## config.mk

```make
export PLATFORM = ihp-sg13g2
export DESIGN_NAME = atm_account_server
export DESIGN_NICKNAME = d
export VERILOG_FILES = /design/src/rtl/atm_pkg.sv /design/src/rtl/atm_pin_guard.sv /design/src/rtl/atm_account_server.sv
export SDC_FILE = /design/constraint.sdc
export NUM_CORES = 1
export LEC_CHECK = 0
export BUFFER_PORTS_ARGS = -buffer_cell sg13g2_buf_1
export CORE_AREA = 20 20 137 152
export DETAILED_ROUTE_END_ITERATION = 12
export DIE_AREA = 0 0 157 172
export PLACE_DENSITY = 0.79
export SETUP_SLACK_MARGIN = 0.02
export SYNTH_ARGS = -nofsm -noshare
export SYNTH_HDL_FRONTEND = slang
export SYNTH_SLANG_ARGS = --single-unit
```

## constraint.sdc

```tcl
create_clock -name clk -period 2.4 [get_ports clk]
set_input_delay 0.6 -clock clk [delete_from_list [all_inputs] [get_ports clk]]
set_output_delay 0.6 -clock clk [all_outputs]
set_load 0.02 [all_outputs]
```

## src/rtl/atm_pkg.sv

```systemverilog
// Shared encodings between the ATM controller and the account server:
// request opcodes, response status codes and the server FSM states.
package atm_pkg;

    typedef enum logic [1:0] {
        OP_BAL = 2'b00,
        OP_DEP = 2'b01,
        OP_WDR = 2'b10,
        OP_END = 2'b11
    } op_e;

    typedef enum logic [1:0] {
        ST_OK         = 2'b00,
        ST_NOT_ENOUGH = 2'b01,
        ST_BAD_PIN    = 2'b10,
        ST_LOCKED     = 2'b11
    } status_e;

    typedef enum logic [1:0] {
        S_IDLE  = 2'b00,
        S_CHECK = 2'b01,
        S_EXEC  = 2'b10,
        S_RESP  = 2'b11
    } state_e;

endpackage

```

## src/rtl/atm_pin_guard.sv

```systemverilog
// Per-account consecutive wrong-PIN counters and sticky lock flags.
// A lock, once set, only clears on reset.
module atm_pin_guard #(
    parameter int N_ACCT    = 4,
    parameter int ACCT_W    = (N_ACCT > 1) ? $clog2(N_ACCT) : 1,
    parameter int MAX_TRIES = 3
) (
    input  logic              clk,
    input  logic              rst,
    input  logic              check_i,
    input  logic [ACCT_W-1:0] acct_i,
    input  logic              match_i,
    output logic [N_ACCT-1:0] locked_o,
    output logic              lock_now_o
);

    localparam int CNT_W = $clog2(MAX_TRIES + 1);

    logic [CNT_W-1:0]  cnt_q [N_ACCT];
    logic [N_ACCT-1:0] locked_q;

    assign locked_o   = locked_q;
    assign lock_now_o = check_i && !match_i && !locked_q[acct_i]
                        && (cnt_q[acct_i] == CNT_W'(MAX_TRIES - 1));

    // Locked accounts are frozen: their counter already sits at MAX_TRIES.
    always_ff @(posedge clk or negedge rst) begin
        if (!rst) begin
            for (int i = 0; i < N_ACCT; i++) begin
                cnt_q[i] <= '0;
            end
            locked_q <= '0;
        end else if (check_i && !locked_q[acct_i]) begin
            if (match_i) begin
                cnt_q[acct_i] <= '0;
            end else if (cnt_q[acct_i] < CNT_W'(MAX_TRIES)) begin
                cnt_q[acct_i] <= cnt_q[acct_i] + 1'b1;
                if (lock_now_o) begin
                    locked_q[acct_i] <= 1'b1;
                end
            end
        end
    end

endmodule

```

## src/rtl/atm_account_server.sv

```systemverilog
// Bank-side responder: validates PIN, applies balance/deposit/withdraw on the
// addressed account and returns status plus resulting balance.
module atm_account_server
    import atm_pkg::*;
#(
    parameter int                  N_ACCT    = 4,
    parameter int                  ACCT_W    = (N_ACCT > 1) ? $clog2(N_ACCT) : 1,
    parameter int                  BAL_W     = 8,
    parameter int                  AMT_W     = 4,
    parameter int                  MAX_TRIES = 3,
    parameter int                  INIT_BAL  = 20,
    parameter logic [4*N_ACCT-1:0] PIN_TABLE = {4'hC, 4'hA, 4'h5, 4'hF}
) (
    input  logic              clk,
    input  logic              rst,
    input  logic              req_valid,
    output logic              req_ready,
    input  logic [ACCT_W-1:0] req_acct,
    input  logic [3:0]        req_pin,
    input  logic [1:0]        req_op,
    input  logic [AMT_W-1:0]  req_amount,
    output logic              rsp_valid,
    input  logic              rsp_ready,
    output logic [1:0]        rsp_status,
    output logic [BAL_W-1:0]  rsp_balance,
    output logic [N_ACCT-1:0] acct_locked
);

    state_e             state_q;
    logic               ready_q;
    logic               rspValid_q;
    logic [1:0]         status_q;
    logic [BAL_W-1:0]   rspBal_q;
    logic [ACCT_W-1:0]  acct_q;
    logic [3:0]         pin_q;
    logic [1:0]         op_q;
    logic [AMT_W-1:0]   amt_q;
    logic [BAL_W-1:0]   bal_q [N_ACCT];

    logic               acctInRange_d;
    logic               pinMatch_d;
    logic               acctLocked_d;
    logic               guardCheck_d;
    logic               lockNow_d;
    logic [N_ACCT-1:0]  lockFlags;
    logic [BAL_W-1:0]   curBal_d;
    logic [BAL_W-1:0]   amtWide_d;
    logic [BAL_W:0]     depSum_d;
    logic [BAL_W-1:0]   depBal_d;

    assign req_ready   = ready_q;
    assign rsp_valid   = rspValid_q;
    assign rsp_status  = status_q;
    assign rsp_balance = rspBal_q;
    assign acct_locked = lockFlags;

    // Deposits saturate at all-ones rather than wrapping.
    always_comb begin
        acctInRange_d = ({1'b0, acct_q} < (ACCT_W + 1)'(N_ACCT));
        curBal_d      = acctInRange_d ? bal_q[acct_q] : '0;
        pinMatch_d    = acctInRange_d && (PIN_TABLE[acct_q*4 +: 4] == pin_q);
        acctLocked_d  = acctInRange_d && lockFlags[acct_q];
        guardCheck_d  = (state_q == S_CHECK) && acctInRange_d;
        amtWide_d     = BAL_W'(amt_q);
        depSum_d      = {1'b0, curBal_d} + {1'b0, amtWide_d};
        depBal_d      = depSum_d[BAL_W] ? '1 : depSum_d[BAL_W-1:0];
    end

    atm_pin_guard #(
        .N_ACCT    (N_ACCT),
        .ACCT_W    (ACCT_W),
        .MAX_TRIES (MAX_TRIES)
    ) u_pin_guard (
        .clk        (clk),
        .rst        (rst),
        .check_i    (guardCheck_d),
        .acct_i     (acct_q),
        .match_i    (pinMatch_d),
        .locked_o   (lockFlags),
        .lock_now_o (lockNow_d)
    );

    // req_ready is registered so it stays low through reset and rises one edge later.
    always_ff @(posedge clk or negedge rst) begin
        if (!rst) begin
            state_q    <= S_IDLE;
            ready_q    <= 1'b0;
            rspValid_q <= 1'b0;
            status_q   <= ST_OK;
            rspBal_q   <= '0;
            acct_q     <= '0;
            pin_q      <= '0;
            op_q       <= '0;
            amt_q      <= '0;
            for (int i = 0; i < N_ACCT; i++) begin
                bal_q[i] <= BAL_W'(INIT_BAL);
            end
        end else begin
            case (state_q)
                S_IDLE: begin
                    ready_q <= 1'b1;
                    if (req_valid && ready_q) begin
                        acct_q  <= req_acct;
                        pin_q   <= req_pin;
                        op_q    <= req_op;
                        amt_q   <= req_amount;
                        ready_q <= 1'b0;
                        state_q <= S_CHECK;
                    end
                end
                S_CHECK: begin
                    if (!acctInRange_d) begin
                        status_q <= ST_BAD_PIN;
                        rspBal_q <= '0;
                        state_q  <= S_RESP;
                    end else if (acctLocked_d) begin
                        status_q <= ST_LOCKED;
                        rspBal_q <= '0;
                        state_q  <= S_RESP;
                    end else if (!pinMatch_d || lockNow_d) begin
                        status_q <= ST_BAD_PIN;
                        rspBal_q <= '0;
                        state_q  <= S_RESP;
                    end else begin
                        state_q <= S_EXEC;
                    end
                end
                S_EXEC: begin
                    status_q <= ST_OK;
                    rspBal_q <= curBal_d;
                    state_q  <= S_RESP;
                    case (op_e'(op_q))
                        OP_DEP: begin
                            bal_q[acct_q] <= depBal_d;
                            rspBal_q      <= depBal_d;
                        end
                        OP_WDR: begin
                            if (amtWide_d > curBal_d) begin
                                status_q <= ST_NOT_ENOUGH;
                            end else begin
                                bal_q[acct_q] <= curBal_d - amtWide_d;
                                rspBal_q      <= curBal_d - amtWide_d;
                            end
                        end
                        default: ;
                    endcase
                end
                S_RESP: begin
                    if (!rspValid_q) begin
                        rspValid_q <= 1'b1;
                    end else if (rsp_ready) begin
                        rspValid_q <= 1'b0;
                        ready_q    <= 1'b1;
                        state_q    <= S_IDLE;
                    end
                end
                default: state_q <= S_IDLE;
            endcase
        end
    end

endmodule

```

# --- Yosys cells after proc, flatten, opt, wreduce, memory -nomap -nowiden ---
# Index checks and enable logic that the tools add are counted.
# Widths: inputs -> output; s select.
op_classes:
  addsub: 3
  order_cmp: 6
  n_eq_ne: 12
  shift: 1
  n_mux: 44
  bitwise_logic: 5
  reduce_logical: 22
op_table:
  columns: ["op", "n"]
  rows:
  - ["$mux 8", 9]
  - ["$bwmux 32", 2]
  - ["$pmux 32 s2", 1]
  - ["$mux 32", 1]
  - ["$pmux 8 s2", 2]
  - ["$bmux 8 s2", 1]
  - ["$demux 8 s2", 1]
  - ["$mux 2", 8]
  - ["$shiftx 16x5->4 const A", 1]
  - ["$mux 1", 11]
  - ["$add 8x4->9", 1]
  - ["$reduce_and 3->1", 3]
  - ["$and 8x8->8", 1]
  - ["$bwmux 8", 1]
  - ["$eq 2x2->1 const B", 4]
  - ["$gt 4x8->1", 1]
  - ["$ne 2x2->1 const B", 4]
  - ["$not 8->8", 1]
  - ["$pmux 2 s4", 1]
  - ["$reduce_bool 2->1", 4]
  - ["$sub 8x4->8", 1]
  - ["$logic_and 1x1->1", 7]
  - ["$reduce_and 2->1", 3]
  - ["$bmux 2 s2", 1]
  - ["21 further kinds", 23]
word_totals:
  register_bits: 70
  in_bits: 16

# --- Depth between registers and ports, before layout ---
# Gate-level depths: netlist of the first run.
depth:
  ltp_word: 10
  depth_mapped: 13
  ltp_nobuf: 8

# --- Cells and area by module ---
# Synthesis of the first run repeated with hierarchy kept, for this count alone.
hier_totals:
  cells_unflattened: 434
  area_unflattened_um2: 7643.6
modules_own_cells:
  columns: ["module", "n_inst", "cells_per_inst", "area_each_um2", "seq_area_each_um2"]
  rows:
  - ["atm_account_server", 1, 374, 6473.3, 2841.4]
  - ["atm_pin_guard", 1, 60, 1170.3, 587.9]

# --- Worst setup path after synthesis of the first run ---
# Ideal clock, no wire load.
synth_timing:
  path_kind: "reg2reg"
  startpoint: "register acct_q[0]"
  endpoint: "register bal_q[14] in the netlist's numbering"
  setup_ps: 122
  t_arrival_ps: 1618
  required_ps: 2278
  setup_slack_ps: 659
  stages_incl_launch_ff: 12
  n_path_buf: 4
  period_less_slack_ps: 1741
  path_cell_list: "dfrbpq_1 -> buf_8 -> mux4_1 -> buf_8 -> nand2b_2 -> a221oi_1 -> a21oi_2 -> a21o_1 -> buf_2 -> nand4_1 -> buf_4 -> mux2_1"
synth_between:
  elab_chain_cells: 8
synth_lines:
  columns: ["element", "line", "source"]
  rows:
  - ["start, declared", "atm_account_server.sv:34", "logic [ACCT_W-1:0] acct_q;"]
  - ["start signal, assigned", "atm_account_server.sv:103", "acct_q <= req_acct;"]
  - ["$not 2->3 (not written as such) (*)", "atm_account_server.sv:60, atm_account_server.sv:134, atm_account_server.sv:141", null]
  - ["$bmux 8 s2, or another cell as far along", "atm_account_server.sv:60", "curBal_d = acctInRange_d ? bal_q[acct_q] : '0;"]
  - ["$mux 8 (not written as such) or $logic_and 1x1->1 (tied branches)", "atm_account_server.sv:60, atm_account_server.sv:134, atm_account_server.sv:141", null]
  - ["$mux 8, on equally long branches", "atm_account_server.sv:60, atm_account_server.sv:134, atm_account_server.sv:141", null]
  - ["$sub 8x4->8, or another cell as far along", "atm_account_server.sv:141", "bal_q[acct_q] <= curBal_d - amtWide_d;"]
  - ["$bwmux 32 or $mux 8 (tied branches)", "atm_account_server.sv:141, atm_account_server.sv:66", null]
  - ["$mux 32 or $bwmux 32 (tied branches)", "atm_account_server.sv:138, atm_account_server.sv:134", null]
  - ["$pmux 32 s2", "atm_account_server.sv:132", "case (op_e'(op_q))"]
  - ["end signal, assigned by index", "atm_account_server.sv:96", "bal_q[i] <= BAL_W'(INIT_BAL);"]
  - ["end signal, assigned by index", "atm_account_server.sv:134", "bal_q[acct_q] <= depBal_d;"]
  - ["end signal, assigned by index", "atm_account_server.sv:141", null]
  - ["end, declared", "atm_account_server.sv:38", "logic [BAL_W-1:0] bal_q [N_ACCT];"]
# Every way passes the cells marked *; elsewhere a longest branch is shown, timed or not. The select of a mux whose other input is x is not followed.
# A chain may end at the register's enable or synchronous reset.

# --- Final worst setup path of the first run ---
layout_timing:
  startpoint: "register acct_q[0]"
  endpoint: "register bal_q[7] in the netlist's numbering"
# Same word-level chain as after synthesis.

==> results.yml, run 1 <==
outcome:
  status: "finished with violations"
  violations: "fanout limit"
layout:
  syn2layout_area_growth_pct: 7.53
  nets: 496
  fin_area_um2: 8050
  final_cell_mix: "dfrbpq_1 (69), buf_1 (66), o21ai_1 (45), mux2_1 (41), inv_1 (31)"
  diodes: 0
  drive_gt1_share_pct: 6.15
  nFillCells: 799
  final_common_cell: "dfrbpq_1"
synth:
  synth_top_area_share_pct: 45.8
  synth_compound_area_share_pct: 13.8
  ys_seq_area_share_pct: 45.8
  syn_area_per_cell_um2: 17.6
  synth_area_um2: 7490
  synth_area_leader_cell: "dfrbpq_1"
  ys_ff_latch: 70
  synth_comb_area_leader: "simple AND/OR/NAND/NOR gates"
  syn_nets: 442
  synth_mux_area_share_pct: 15.0
  syn_inst: 426
  ys_types: 34
  synthXorXnorAreaFrac_pct: 2.33
  yosys.area_share.simple_pct: 16.1
  yosysWarnings: 1
  netlist_top_cells_area: "dfrbpq_1 (46%), mux2_1 (9.9%), o21ai_1 (5.5%), mux4_1 (5.1%), nand2_1 (2.9%)"
sta:
  hold_viol_final: 0
  maxSlewViolCount: 0
  setup_viol: 0
  worst_pin_slew_ps: 390
  maxSlewHeadroom_pct: 84.4
  post-route-min-period_ps: 2110
  fmax_mhz: 473
  min_period_over_period_pct: 88.1
  setup-tns-final_ps: 0
  rsz0062_at_grt: "no"
  clock_skew_ps: 3.41
  drv_fanout: 1
setup_path:
  path_cells: "mux4_1, and2_1, o21ai_1, a221oi_1, buf_1, nand4_1, o21ai_1, a221oi_1, o21ai_1"
  worstReg2RegEnd: "bal_q[7]"
  endpoint_kind: "flop"
  crit_required_ps: 2590
  r2r_slack_ps: 290
  crit_buf_inv: 1
  start_kind: "flop"
  worst_r2r_path_depth: 9
  arrival_ps: 2300
  slowest_stage: "dfrbpq_2"
  crit_top_cell: "o21ai_1"
  cp_top_family: "compound AO/OA/AOI/OAI gates"
  path_class: "reg2reg"
  crit_fanout: 8
  cpPeakStageDelay_ps: 290
  rr_startpoint: "acct_q[0]"
grt:
  grt_max_degree: 17
  grt_pass1_wl_mm: 21.4
  grt_overflow: 0
  antenna_found_initial: 0
  grt_pass1_vias: 3395
  grt_use_total_pct: 6.89
clock_tree:
  cts_tree: "built"
  cts_hold_buf: 0
  clock_latency_ps: 330
  cts-root-buf: "buf_4"
  clock_sinks: 70
  clk_pin_slew_worst_paths_ps: 30
  cts-buffers-inserted: 17
  post-cts-setup-buffer-count: 0
  cts_buffer_depth: 2
  cts.htree.levels: 4
worst_hold_path:
  hp-start: "rsp_balance[2]"
  min_to: "rsp_balance[2]"
  holdCritPathClass: "reg2reg"
  hold_depth: 2
routing:
  dr.pass1.iters: 5
  drc: 0
  wl_per_cell_um: 26.9
  vias_per_cell: 7.06
  drtIter0Drc: 234
  num_vias: 3446
  ant_nets: 0
  wl_mm: 13.1
floorplan:
  ioPinCount: 32
  die_width_um: 157
  num_rows: 34
  tapCellCount: 0
  start_util_pct: 50.0
  dieArea_um2: 27000
  die_h_um: 172
  core-area_um2: 15000
place:
  io_buffers: 31
  place_congestion: 0.460
  dpl_cell_area_um2: 7610
  place_hpwl_mm: 9.98
flow_run:
  cap_violations: 0
==> cells in the mapped netlist (all sizes together) <==
cell type	number
nor3	13
dfrbpq	70
nor2b	7
nand2	31
a21o	14
xnor2	11
xor2	1
inv	21
mux2	41
o21ai	45
mux4	10
nand3	16
a21oi	24
nand4	9
and4	1
nand3b	1
nand2b	7
a221oi	10
and3	6
buf	36
or3	1
a22oi	6
and2	7
nor4	5
or2	2
nor2	31
==> logic make-up after synthesis <==
family	after synthesis
simple gates	137
flops	70
buf+inv	57
compound gates	99
mux	51
xor+xnor	12
==> tightest hold or removal path, stage by stage, from the launching register on <==
cell and delay, ps:
dfrbpq_1 170, nand2_1 30, o21ai_1 40
==> flip-flops by register name (all words and copies together) (netlist names), 4 cells and up <==
name and cells:
u_pin_guard.cnt_q 8, bal_q 32, pin_q 4, u_pin_guard.locked_o 4, amt_q 4, rsp_balance 8
==> stage by stage <==
step	hold slack, ps	std cells	util (%)	worst slack, ps
CTS	285	488	53.7	197
finish	286	488	53.7	286
detailed placement	275	461	50.7	252
global placement	270	461	50.7	339
floorplan	262	426	-	659
global route	299	488	53.7	159
==> repair_timing <==
action | in CTS | in global routing
resized for setup | 0 | 1
endpoints found under the hold margin | 0 | 0
setup endpoints to repair | 0 | 4
==> how the worst max path moves through the flow <==
stage / start / slack, ps / endpoint / depth (start not counted)
6_report: acct_q[0] / 290 / bal_q[7] / 9
3_5_place_dp: acct_q[0] / 250 / bal_q[7] / 9
2_1_floorplan: acct_q[0] / 660 / bal_q[14] / 11
4_1_cts: acct_q[0] / 200 / bal_q[7] / 9
5_1_grt: acct_q[0] / 160 / bal_q[31] / 9
3_3_place_gp: acct_q[0] / 340 / bal_q[19] / 9
==> cell type report <==
cell class              count  area [um2]  share of cell area (%)
clock buffers              17         392                    4.87
repair buffers             71         524                    6.51
clock inverters            10        54.4                   0.676
inverters                  21         114                    1.42
multi-input cells         299        3540                    43.9
flip-flops and latches     70        3430                    42.6
==> per-layer routing <==
layer	routed length (um)	track usage [%]	share of wire [%]
Metal5	19	0	0.14
Metal4	551	0.0689	4.2
Metal3	5510	10.3	42
Metal2	7070	18.1	54
Power of run 1 is not shown: default switching activity piles up to over one toggle a cycle in this logic, so the estimate is an artifact.
==> run 2, diff against run 1 <==
Settings changed: SETUP_SLACK_MARGIN 0.02 to 0.5.
==> run 2 against run 1 <==
Net effect:
- the run still ends with fanout limit unresolved
- design area is 4.1% higher
- non-clock buffer count is 28 higher
- via count is 6.2% higher
- cell count is 5.7% higher
- sequential share of layout area is 1.7 points lower
- critical path depth is 2 higher
- maximum frequency is 7.1% higher
- clock-buffer cell count stayed put
- hold slack hardly changed
- sequential cell count stayed put
- worst setup slack better by 140 ps
- first-iteration DRC count is 18% higher
- critical endpoint unchanged
==> results.yml, run 2 (synthesis results as in run 1) <==
outcome:
  status: "finished with violations"
  violations: "fanout limit"
floorplan:
  tapCellCount: 0
  start_util_pct: 50.0
  die_width_um: 157
  num_rows: 34
  ioPinCount: 32
  dieArea_um2: 27000
  die_h_um: 172
  core-area_um2: 15000
clock_tree:
  cts_hold_buf: 0
  cts.htree.levels: 4
  clk_pin_slew_worst_paths_ps: 30
  cts_tree: "built"
  cts_buffer_depth: 2
  cts-buffers-inserted: 17
  clock_latency_ps: 330
  cts-root-buf: "buf_4"
  clock_sinks: 70
routing:
  drc: 0
  wl_mm: 14.4
  dr.pass1.iters: 4
  ant_nets: 0
  vias_per_cell: 7.09
  wl_per_cell_um: 27.8
  num_vias: 3659
  drtIter0Drc: 277
worst_hold_path:
  hp-start: "rsp_balance[2]"
  holdCritPathClass: "reg2reg"
  hold_depth: 2
  min_to: "rsp_balance[2]"
grt:
  grt_max_degree: 17
  antenna_found_initial: 0
  grt_overflow: 0
  grt_pass1_vias: 3436
  grt_pass1_wl_mm: 21.7
  grt_use_total_pct: 7.00
place:
  io_buffers: 31
  place_hpwl_mm: 9.98
  place_congestion: 0.460
setup_path:
  path_class: "reg2reg"
  worst_r2r_path_depth: 11
  r2r_slack_ps: 430
  cpPeakStageDelay_ps: 300
  slowest_stage: "mux4_1"
  path_cells: "mux4_1, and2_2, o21ai_1, a221oi_1, buf_2, nand4_1, buf_2, o21ai_1, a221oi_1, buf_2, o21ai_1"
  arrival_ps: 2170
  crit_required_ps: 2590
  cp_top_family: "compound AO/OA/AOI/OAI gates"
  crit_buf_inv: 3
  crit_fanout: 6
  endpoint_kind: "flop"
  worstReg2RegEnd: "bal_q[7]"
  start_kind: "flop"
  rr_startpoint: "acct_q[0]"
layout:
  syn2layout_area_growth_pct: 12.0
  diodes: 0
  largest_reg_flops: 32
  final_cell_mix: "buf_1 (78), dfrbpq_1 (69), o21ai_1 (45), mux2_1 (40), inv_1 (31)"
  final_common_cell: "buf_1"
  largest_register: "bal_q"
  nFillCells: 768
  nets: 524
  drive_gt1_share_pct: 11.8
sta:
  rsz0062_at_grt: "yes"
  maxSlewViolCount: 0
  post-route-min-period_ps: 1970
  setup-tns-final_ps: 0
  worst_pin_slew_ps: 292
  clock_skew_ps: 3.69
  drv_fanout: 1
  fmax_mhz: 507
  min_period_over_period_pct: 82.2
  setup_viol: 0
  maxSlewHeadroom_pct: 88.3
  hold_viol_final: 0
flow_run:
  cap_violations: 0
[run 2: cell types whose count changed in the layout (fill, tap and decap cells not counted), moves of 4 or more]
cell / delta
nor3_2: +4
buf_1: +12
a21o_2: +4
buf_2: +10
buf_4: +6
nor3_1: -4
a21o_1: -4
[run 2: what timing repair did]
item                       CTS  global route
resized for setup            5            25
setup endpoints to repair   49            52
setup buffers               11            17
pin swaps                    4            16
cloned                       0             0
[run 2: metrics by stage]
step	hold WS [ps]	instances	cell area (um2)	util, %	setup slack, ps
after floorplan	262	426	7490	-	659
after global placement	270	461	7610	50.7	339
after detailed placement	275	461	7610	50.7	252
after CTS	285	499	8150	54.4	449
after global routing	299	516	8390	56.0	279
final	285	516	8390	56.0	427
[run 2: worst max-delay path by stage]
stage	start	endpoint	slack, ps	depth (start not counted)
after global placement	acct_q[0]	bal_q[19]	340	9
after detailed placement	acct_q[0]	bal_q[7]	250	9
after CTS	acct_q[1]	u_pin_guard.cnt_q[6]	450	9
after global routing	acct_q[0]	bal_q[31]	280	11
after floorplan	acct_q[0]	bal_q[14]	660	11
final	acct_q[0]	bal_q[7]	430	11
[run 2: per-layer routing]
metal   track usage [%]  vias to the layer above  routed length [um]
Metal5                0                        -                   0
Metal2             18.5                     1718                7580
Metal3             10.4                      189                5780
Metal4           0.0689                        0                 994
Metal1                -                     1752                   -
[run 2: final cells by class]
cell class	count	area [um2]	area share, %
clock buffers	17	392	4.67
clock inverters	10	54.4	0.649
inverters	21	114	1.36
multi-input cells	299	3610	43.0
flip-flops and latches	70	3430	40.9
repair buffers	99	789	9.41
[run 2: worst reg2reg max path, delay by kind of cell, from the launching register on]
kind	cells	stage delay [ps]
DFF	1	230
AOI/OAI and AO/OA	5	610
buffers and inverters	3	400
muxes	1	300
and+or+nand+nor	2	310
Power of run 2 is left out for the same reason.
==> run 3, diff against run 2 <==
Settings changed: PLACE_DENSITY 0.79 to 0.81.
Clock period 2.4 ns to 1.71 ns, I/O delays scaled along.
==> run 3 against run 2 <==
Net effect:
- the run ends with fanout limit, setup timing unresolved
- non-clock buffer count increased by 58
- maximum frequency increased by 5.9%
- core utilization increased by 4.5 points
- register-to-register slack got worse by 580 ps
- critical path depth unchanged
- clock skew increased by 0.61 ps
==> results.yml, run 3 (synthesis results as in run 1) <==
outcome:
  status: "finished with violations"
  violations: "fanout limit, setup timing"
sta:
  worst_pin_slew_ps: 253
  drv_fanout: 1
  min_period_over_period_pct: 109
  whs_ps: 252
  setup_viol: 41
  clock_skew_ps: 4.30
  setup_slack_ps: -154
  maxSlewHeadroom_pct: 89.9
  hold_viol_final: 0
  maxSlewViolCount: 0
  post-route-min-period_ps: 1860
  rsz0062_at_grt: "yes"
  fmax_mhz: 537
  setup-tns-final_ps: -4680
floorplan:
  start_util_pct: 50.0
  ioPinCount: 32
  core-area_um2: 15000
  num_rows: 34
  tapCellCount: 0
  die_h_um: 172
  die_width_um: 157
  dieArea_um2: 27000
setup_path:
  crit_required_ps: 1920
  arrival_ps: 2080
  endpoint_kind: "flop"
  start_kind: "flop"
  path_class: "reg2reg"
  crit_fanout: 8
  r2r_slack_ps: -150
layout:
  final_common_cell: "buf_1"
  syn2layout_area_growth_pct: 21.0
  diodes: 0
  largest_reg_flops: 32
  final_cell_mix: "buf_1 (122), dfrbpq_1 (68), o21ai_1 (45), mux2_1 (40), inv_1 (31)"
  drive_gt1_share_pct: 16.2
  nets: 582
  largest_register: "bal_q"
clock_tree:
  cts-buffers-inserted: 17
  clk_pin_slew_worst_paths_ps: 30
  cts_tree: "built"
  cts-root-buf: "buf_4"
  cts_buffer_depth: 2
  clock_sinks: 70
  cts.htree.levels: 4
  clock_latency_ps: 330
place:
  place_congestion: 0.493
  place_hpwl_mm: 11.2
  io_buffers: 31
  pre_cts_ws_ps: -240
routing:
  ant_nets: 0
  vias_per_cell: 6.68
  dr.pass1.iters: 5
  num_vias: 3836
  drc: 0
  wl_per_cell_um: 26.1
  wl_mm: 15.0
  drtIter0Drc: 283
worst_hold_path:
  holdCritPathClass: "in2reg"
grt:
  grt_pass1_vias: 3659
  grt_use_total_pct: 7.56
  grt_pass1_wl_mm: 23.4
  antenna_found_initial: 0
  grt_overflow: 0
  grt_max_degree: 17
flow_run:
  cap_violations: 0
==> run 3: cell types whose count changed in the layout (fill, tap and decap cells not counted), moves of 2 or more <==
cell     before  now
nor2_2        2    8
nor3_1        9    6
nor3_2        4    7
buf_8        16   26
nor2_1       29   23
a21oi_2       6   10
buf_1        78  122
and3_2        0    2
a21oi_1      18   14
buf_4         7    9
buf_2        15   17
and3_1        6    4
==> run 3: stage by stage <==
stage	std cells	util (%)	cell area, um2
floorplan	426	-	7600
finish	574	60.5	9060
detailed placement	525	55.0	8240
global placement	525	55.0	8240
CTS	559	59.2	8870
global route	574	60.5	9060
==> run 3: cell type report <==
class | count | area [um2]
sequential | 70 | 3430
clock buffer | 17 | 392
timing repair buffer | 157 | 1390
clock inverter | 10 | 54.4
inverter | 21 | 114
multi-input combinational | 299 | 3680
fill | 712 | 5930
==> run 3: timing repair <==
item	4_1_cts	5_1_grt
hold buffers	0	0
resized for setup	31	17
setup buffers	7	15
pin swaps	9	14
endpoints found under the setup margin	62	64
==> run 3: path summary, 6_finish.rpt <==
check / startpoint / to / cells after the start
hold / removal: req_amount[3] / amt_q[3] / 3
max in group asynchronous: rst / bal_q[0] / 3
hold reg to reg: rsp_balance[0] / rsp_balance[0] / 2
min in group asynchronous: rst / req_ready / 1
setup / recovery: acct_q[0] / bal_q[3] / 11
setup reg to reg: acct_q[0] / bal_q[3] / 11
==> run 3: routing by layer <==
| metal | track usage (%) | wire length [um] |
|---|---|---|
| Metal5 | 0 | 23 |
| Metal4 | 0.344 | 1010 |
| Metal3 | 10.1 | 5750 |
| Metal2 | 21.1 | 8220 |
==> run 3: worst max-delay path, stage by stage (launching register included) <==
cell	delay (ps)
dfrbpq_2	240
mux4_1	320
buf_4	110
nand2b_2	110
a221oi_1	160
a21oi_2	120
buf_4	110
a21o_2	160
nand4_1	70
buf_2	100
buf_8	90
mux2_1	160
Power of run 3 is left out for the same reason.
